### src/rtl/mips_mem_pkg.sv
// mips_mem_pkg: size encodings, buffer FSM states and store-entry layout shared by the store buffer
package mips_mem_pkg;
  localparam logic [1:0] SZ_WORD = 2'b00;
  localparam logic [1:0] SZ_HALF = 2'b01;
  localparam logic [1:0] SZ_BYTE = 2'b10;
  typedef enum logic [1:0] {IDLE, WR, RD, RDONE} state_t;
  // word address kept wide enough for any ADDR_W up to 64; unused upper bits stay zero
  typedef struct packed {
    logic [61:0] waddr;
    logic [31:0] data;
    logic [3:0]  be;
  } entry_t;
endpackage

### src/rtl/be_gen.sv
// be_gen: byte enables, lane-replicated write data and misalignment flag for a CPU access
module be_gen
  import mips_mem_pkg::*;
(
  input  logic [1:0]  i_size,
  input  logic [1:0]  i_addr,
  input  logic [31:0] i_wdata,
  output logic [3:0]  o_be,
  output logic [31:0] o_data,
  output logic        o_misaligned
);
  always_comb begin
    o_be = i_size == SZ_HALF ? (i_addr[1] ? 4'b1100 : 4'b0011) :
           i_size == SZ_BYTE ? 4'b0001 << i_addr : 4'b1111;
    o_data = i_size == SZ_HALF ? {2{i_wdata[15:0]}} :
             i_size == SZ_BYTE ? {4{i_wdata[7:0]}} : i_wdata;
    o_misaligned = i_size == SZ_HALF ? i_addr[0] :
                   i_size == SZ_BYTE ? 1'b0 : i_addr != 2'b00;
  end
endmodule

### src/rtl/store_buffer.sv
// store_buffer: posted-store FIFO between CPU and memory; loads bypass queued stores unless they hit a buffered word
module store_buffer
  import mips_mem_pkg::*;
#(
  parameter int DEPTH  = 4,
  parameter int ADDR_W = 32
) (
  input  logic              clk,
  input  logic              reset,
  input  logic              memwrite,
  input  logic              memread,
  input  logic [1:0]        size,
  input  logic [ADDR_W-1:0] addr,
  input  logic [31:0]       wdata,
  output logic [31:0]       rdata,
  output logic              stall,
  output logic              misalign,
  output logic              mem_req,
  output logic              mem_we,
  output logic [ADDR_W-1:0] mem_addr,
  output logic [31:0]       mem_wdata,
  output logic [3:0]        mem_be,
  input  logic              mem_ack,
  input  logic [31:0]       mem_rdata
);
  localparam int PW = $clog2(DEPTH);
  state_t r_state;
  entry_t r_mem [DEPTH];
  logic [DEPTH-1:0] r_valid;
  logic [PW-1:0] r_head, r_tail;
  logic [PW:0] r_count;
  logic [3:0] w_be;
  logic [31:0] w_data, w_shift;
  logic w_mis, w_pop, w_full_stall, w_push, w_load, w_match, w_rd_stall;
  be_gen u_be_gen (
    .i_size(size),
    .i_addr(addr[1:0]),
    .i_wdata(wdata),
    .o_be(w_be),
    .o_data(w_data),
    .o_misaligned(w_mis)
  );
  always_comb begin
    w_match = 1'b0;
    for (int i = 0; i < DEPTH; i++)
      w_match = w_match | (r_valid[i] && r_mem[i].waddr == 62'(addr[ADDR_W-1:2]));
    w_pop = r_state == WR && mem_ack;
    // a pop in the same cycle frees the slot, so a full buffer still accepts the store
    w_full_stall = memwrite && !w_mis && r_count == (PW+1)'(DEPTH) && !w_pop;
    w_push = memwrite && !w_mis && !w_full_stall;
    w_load = memread && !memwrite && !w_mis;
    w_rd_stall = w_load && r_state != RDONE;
    w_shift = size == SZ_BYTE ? mem_rdata >> {addr[1:0], 3'b000} :
              size == SZ_HALF ? mem_rdata >> {addr[1], 4'b0000} : mem_rdata;
  end
  assign stall = reset && (w_full_stall || w_rd_stall);
  assign misalign = reset && (memwrite || memread) && w_mis;
  always_ff @(posedge clk) begin
    if (!reset) begin
      r_state <= IDLE;
      r_head <= '0;
      r_tail <= '0;
      r_count <= '0;
      r_valid <= '0;
      rdata <= '0;
      mem_req <= 1'b0;
      mem_we <= 1'b0;
      mem_addr <= '0;
      mem_wdata <= '0;
      mem_be <= '0;
    end else begin
      if (w_push) begin
        r_mem[r_tail] <= '{62'(addr[ADDR_W-1:2]), w_data, w_be};
        r_tail <= r_tail + 1'b1;
      end
      if (w_pop) r_head <= r_head + 1'b1;
      r_valid <= (r_valid & ~(DEPTH'(w_pop) << r_head)) | (DEPTH'(w_push) << r_tail);
      r_count <= r_count + (PW+1)'(w_push) - (PW+1)'(w_pop);
      case (r_state)
        IDLE:
          if (w_load && !w_match) begin
            r_state <= RD;
            mem_req <= 1'b1;
            mem_we <= 1'b0;
            mem_addr <= {addr[ADDR_W-1:2], 2'b00};
          end else if (r_count != '0) begin
            r_state <= WR;
            mem_req <= 1'b1;
            mem_we <= 1'b1;
            mem_addr <= {r_mem[r_head].waddr[ADDR_W-3:0], 2'b00};
            mem_wdata <= r_mem[r_head].data;
            mem_be <= r_mem[r_head].be;
          end
        WR:
          if (mem_ack) begin
            r_state <= IDLE;
            mem_req <= 1'b0;
            mem_we <= 1'b0;
          end
        RD:
          if (mem_ack) begin
            r_state <= RDONE;
            mem_req <= 1'b0;
            rdata <= w_shift;
          end
        default: r_state <= IDLE;
      endcase
    end
  end
endmodule

### config.mk
export PLATFORM = ihp-sg13g2
export DESIGN_NAME = store_buffer
export DESIGN_NICKNAME = d
export VERILOG_FILES = /design/src/rtl/mips_mem_pkg.sv /design/src/rtl/be_gen.sv /design/src/rtl/store_buffer.sv
export SDC_FILE = /design/constraint.sdc
export NUM_CORES = 1
export LEC_CHECK = 0
export BUFFER_PORTS_ARGS = -buffer_cell sg13g2_buf_2
export CAP_MARGIN = 20
export CORE_UTILIZATION = 55
export CTS_CLUSTER_SIZE = 7
export DETAILED_ROUTE_END_ITERATION = 16
export PLACE_DENSITY = 0.77
export SLEW_MARGIN = 20
export SYNTH_ARGS = -nofsm -noshare
export SYNTH_HDL_FRONTEND = slang
export SYNTH_SLANG_ARGS = --single-unit
### constraint.sdc
create_clock -name clk -period 2.71 [get_ports clk]
set_clock_uncertainty 0.1 [all_clocks]
set_input_delay 0.813 -clock clk [delete_from_list [all_inputs] [get_ports clk]]
set_output_delay 0.813 -clock clk [all_outputs]
set_load 0.005 [all_outputs]
# Yosys cells after proc, flatten, opt, wreduce, memory -nomap -nowiden
# Memories as Yosys holds them, arrays and structs flattened. A register that Yosys moved wholly into a read port is not among the register bits.
# Index checks and enable logic that the tools add are counted.
# totals
register_bits,115
mem_count,1
inputBits,103
mem_bits_rw,264
output_inout_bits,104
# op_classes
n_eq_ne,14
muxes,27
n_reduce_logical,36
addsub,4
n_bitwise,7
shift,5
# memory_table
memory,depth,width,read_ports,rd_clocked_by_memory_dff,wr,line_no,rtl
r_mem,4,66,5,1,1,store_buffer.sv:28,entry_t r_mem [DEPTH];
# op_table
op,count
== test 62 x 30 -> 1 bit,4
2-to-1 mux 32 bit,6
right shift 32 x 5 -> 32 bit,2
logical AND 1 bit,16
2-to-1 mux 2 bit,6
2-to-1 mux 4 bit,3
AND reduction 3 bit,4
2-to-1 mux 1 bit,9
nonzero test 2 bit,4
<< shifter 1 x 2 -> 4 bit,2
"!= test 2 bit, second input constant",3
one-hot mux 2 bit (3 select lines),1
zero test 1 bit,5
"adder 2 x 1 -> 2 bit, second input constant",2
AND 4 bit,1
"== test 2 x 1 -> 1 bit, second input constant",2
"== test 2 bit, second input constant",2
inverter 4 bit,1
OR 4 bit,1
one-hot mux 1 bit (2 select lines),2
AND reduction 2 bit,2
"<< shifter 1 x 2 -> 4 bit, first input constant",1
adder 3 x 1 -> 3 bit,1
"== test 3 bit, second input constant",1
other kinds (9),12

# Longest topological paths before layout
# logic_depth
ltp_word,12
depth_mapped,12

# Modules after synthesis
# From an unflattened synthesis, not the netlist that was laid out.
# unflattened
hier_cells,1683
hier_area_um2,36886.5
# by_module_without_submodules
mod,area_per_inst_um2,n_inst,cells_per_inst,seq_area_each_um2
store_buffer,35872.3,1,1597,18566.8
be_gen,1014.2,1,86,0.0

# Worst setup path before layout
# No wires, ideal clock.
# synth_timing
kind,input to output
start,in size[1]
end,out stall
cell_stages,7
path_slack_ns,0.347
required_time_ns,1.797
arrival_time_ns,1.450
n_path_buf,2
path_cell_list,buf_8 nand2b_2 a21oi_1 o21ai_1 buf_1 nand3b_1 a21oi_1
# synth_between
elab_chain_len,9
elab_cells_between_ends,12
cone_classes,2 x eq/ne; 2 x mux; 8 x reduce/logical
# synth_lines
item,line_no,rtl
start: declaration,store_buffer.sv:12,"input logic [1:0] size,"
== test 2 bit,be_gen.sv:18,i_size == SZ_BYTE ? 1'b0 : i_addr != 2'b00;
2-to-1 mux 1 bit,be_gen.sv:18,
2-to-1 mux 1 bit (*),be_gen.sv:17,o_misaligned = i_size == SZ_HALF ? i_addr[0] :
zero test 1 bit (*),"store_buffer.sv:49, store_buffer.sv:51",
logical AND 1 bit (3 in a row),store_buffer.sv:49,w_full_stall = memwrite && !w_mis && r_count == (PW+1)'(DEPTH) && !w_pop;
logical OR 1 bit (*),store_buffer.sv:56,assign stall = reset && (w_full_stall || w_rd_stall);
logical AND 1 bit (*),store_buffer.sv:56,
end: declaration,store_buffer.sv:16,"output logic stall,"
# Every way passes the cells marked *; elsewhere a longest branch is shown, timed or not.

# Worst setup path in the final report
# Same ends and word-level chain as after synthesis.

==> summary.txt <==
Yosys
  • Most common cell in the netlist: dfrbpq_1
  • Synth Flop Type: dfrbpq_1
  • Post-synthesis register bit count: ~380
  • Synth cell types: 33
  • Cell taking the most area after synthesis: dfrbpq_1
  • Most frequent cells after synthesis: 379 x dfrbpq_1, 265 x o21ai_1, 223 x nand2_1, 117 x mux2_1, 114 x xnor2_1
  • Synth area leaders: dfrbpq_1 51%, mux4_1 7.2%, o21ai_1 6.6%, mux2_1 5.9%, xnor2_1 4.6%
  • Ys Warns: 1
  • Syn Std Cell Area: around 36000 um^2
  • Avg Synthesized Cell Area: between 15 and 20 um^2
  • Sequential cell area fraction in the yosys report: 0.513
  • Top-area cell type share of the netlist area: 0.513
  • Synthesized instance count: roughly 1900

Critical path
  • Crit path capture type: output port
  • Worst R2R Start: r_state[0]$_SDFFE_PN0P_
  • R2R setup slack: around 0.57 ns
  • Worst EP required: 1.80 ns
  • Max FO, Critical Path: 8
  • Nature of the critical path startpoint: primary input
  • Reg2reg path depth: 7
  • Crit path arrival time: 1.65 ns
  • WS Path Type: in -> out
  • RR Endpoint: mem_wdata[2]$_SDFFE_PN0P_

Worst hold path
  • Min-Delay Path Class: reg -> reg
  • Worst Hold Endpoint: r_mem[3][23]$_DFFE_PP_
  • Hold Path Depth: 2
  • HP Start: r_mem[3][23]$_DFFE_PP_

Layout
  • # fillers: 3075
  • Seq. cell area: roughly 19000 um^2
  • Syn-to-layout area delta: 18.3%
  • Share of post-route cells with drive strength above 1: 0.125
  • Final cell count without fillers: 2530
  • Multi-input logic area: 14700 um^2
  • Diode count: 0
  • Fin nets: 2632

Run status
  • Status: finished, final reports clean

Timing
  • Fmax: 391 MHz
  • Tmin final: 2.56 ns
  • Count of final setup violators: 0
  • Slew headroom: 0.775
  • Max-fanout violation count: 0
  • Worst-Margin Slew: 0.565 ns
  • TNS Setup: 0 ns
  • Tcrit/Tclk final: 0.944
  • Slew Limit Fails: 0
  • Hold Vio Cnt, Final: 0
  • RSZ-0062 raised after global routing: false

Floorplan
  • Die ar.: 85100 um^2
  • I/O pins: 207
  • Row cnt: between 60 and 70
  • Die Y: slightly below 300 um
  • Tap Count: 0
  • DIE WIDTH: 292 um
  • Core ar.: around 65000 um^2
  • Starting Density: 0.558

Place
  • GPL Wtd Cong: between 0.5 and 0.6
  • Placed Instances: 2463
  • Number of port buffers: just over 200
  • DP Wirelength: around 60 mm

Routing
  • DR WL/cell: 29.9 um
  • Routed vias/inst: between 6 and 7
  • DR iter-0 viols: roughly 1000
  • DR DRC count: 0
  • Final WL: ~76 mm
  • Vias: between 15000 and 20000
  • TritonRoute pass-1 iters: 4
  • Antenna-violating nets left: 0

Global route
  • Vias in the first global route: between 15000 and 20000
  • Initial antenna violation count: 0
  • Overall global routing resource usage: 0.114
  • Largest net degree at the start of global routing: 9
  • Gr ovfl total: 0
  • First-pass GRT wire length: 115 mm

Clocking
  • Clock Pin Slew Worst Setup and Hold Paths: approximately 0.030 ns
  • Setup repair bufs after CTS: 0
  • Worst-Skew Late Latency: 0.35 ns
  • Max Root-Sink Buffers: 3
  • Sink Count: between 300 and 400
  • H-Tree Depth: 3
  • CTS root buffer: buf_8
  • CTS Buf Count: 64
  • # resized after CTS: 0
  • Hold_buf cts: 0
  • CTS tree: built

Pwr
  • Max IR drop VDD: 10200 uV
  • Cell Pwr Density: about 400 nW/um^2
  • Leakage: 1.66 uW

Run
  • Max-Cap Viols: 0
==> worst max-delay path by stage <==
stage,start,end,slack (ns)
after global placement,size[1],stall,0.13
final,size[1],stall,0.15
after floorplan,size[1],stall,0.35
after global routing,size[1],stall,0.03
after CTS,size[1],stall,0.11
after detailed placement,addr[8],mem_wdata[26]$_SDFFE_PN0P_,0.10
==> power by group <==
group | internal (uW) | total [uW] | switching, uW
combinational | 1200 | 2470 | 1270
clock | 3280 | 4960 | 1690
sequential | 9110 | 9610 | 496
total | 13600 | 17000 | 3450
==> kinds of logic (layout without fill, tap and decap cells) <==
group	count (synthesis)	count (layout)	share of synthesized area
AND/OR/NAND/NOR	499	499	0.111
other	2	381	0.000401
multiplexers	185	185	0.130
flip-flops	379	379	0.513
buffers and inverters	246	539	0.0815
XOR/XNOR	127	127	0.0509
AO/OA/AOI/OAI	420	420	0.113
==> flip-flops by register name, summed over array words and instances, names as in the netlist, named ones only <==
name,flops
r_mem,264
r_valid,4
rdata,32
mem_we,1
mem_addr,30
mem_be,4
r_count,3
r_tail,2
mem_req,1
r_state,2
r_head,2
mem_wdata,32
==> area by class of cell <==
cell class                      count  area share
Inverter                           38     0.00483
Sequential cell                   379       0.433
Multi-Input combinational cell   1231       0.343
Clock inverter                      1    0.000127
Tie cell                          381      0.0645
Clock buffer                       66      0.0653
Timing Repair Buffer              434      0.0892
==> per-layer routing <==
metal / global-route usage / routed length, um / vias to the layer above
Metal4: 0.00231 / 2190 / 4
Metal5: 0 / 23 / -
Metal1: - / - / 7808
Metal2: 0.286 / 40400 / 7119
Metal3: 0.180 / 32900 / 312
==> worst max-delay path: stages <==
cell and delay [ns]:
buf_2 0.10, nand2b_2 0.13, a21oi_1 0.14, o21ai_1 0.10
nand3b_1 0.12, a21oi_1 0.13, buf_2 0.11
==> stage by stage <==
step            util  power [uW]  instance area (um^2)  setup WS (ns)  hold WS, ns
6_report       0.660       17000                 42900          0.151        0.183
3_5_place_dp   0.617       12100                 40100          0.101        0.177
5_1_grt        0.660       17600                 42900         0.0296        0.196
4_1_cts        0.660       17100                 42900          0.107        0.184
2_1_floorplan      -       11200                 39000          0.347        0.162
3_3_place_gp   0.617       12000                 40100          0.135        0.171
==> placed cells by master, fill, tap and decap left out, types with 9 or more instances in the layout <==
master | netlist | layout
buf_16 | 6 | 59
nor2b_1 | 14 | 14
nand2b_1 | 20 | 20
buf_4 | 42 | 17
mux2_1 | 117 | 117
o21ai_1 | 265 | 265
a21oi_1 | 94 | 94
mux4_1 | 68 | 68
tiehi | 1 | 379
buf_8 | 38 | 13
a221oi_1 | 50 | 50
nor2_1 | 104 | 104
buf_1 | 77 | 187
dfrbpq_1 | 379 | 379
inv_1 | 38 | 39
nand2_1 | 223 | 223
and2_1 | 19 | 19
buf_2 | 45 | 224
nand3_1 | 54 | 54
xor2_1 | 13 | 13
nor3_1 | 18 | 18
a22oi_1 | 9 | 9
xnor2_1 | 114 | 114
nor4_1 | 10 | 10
nand4_1 | 27 | 27
(Power assumes the default switching activity.)
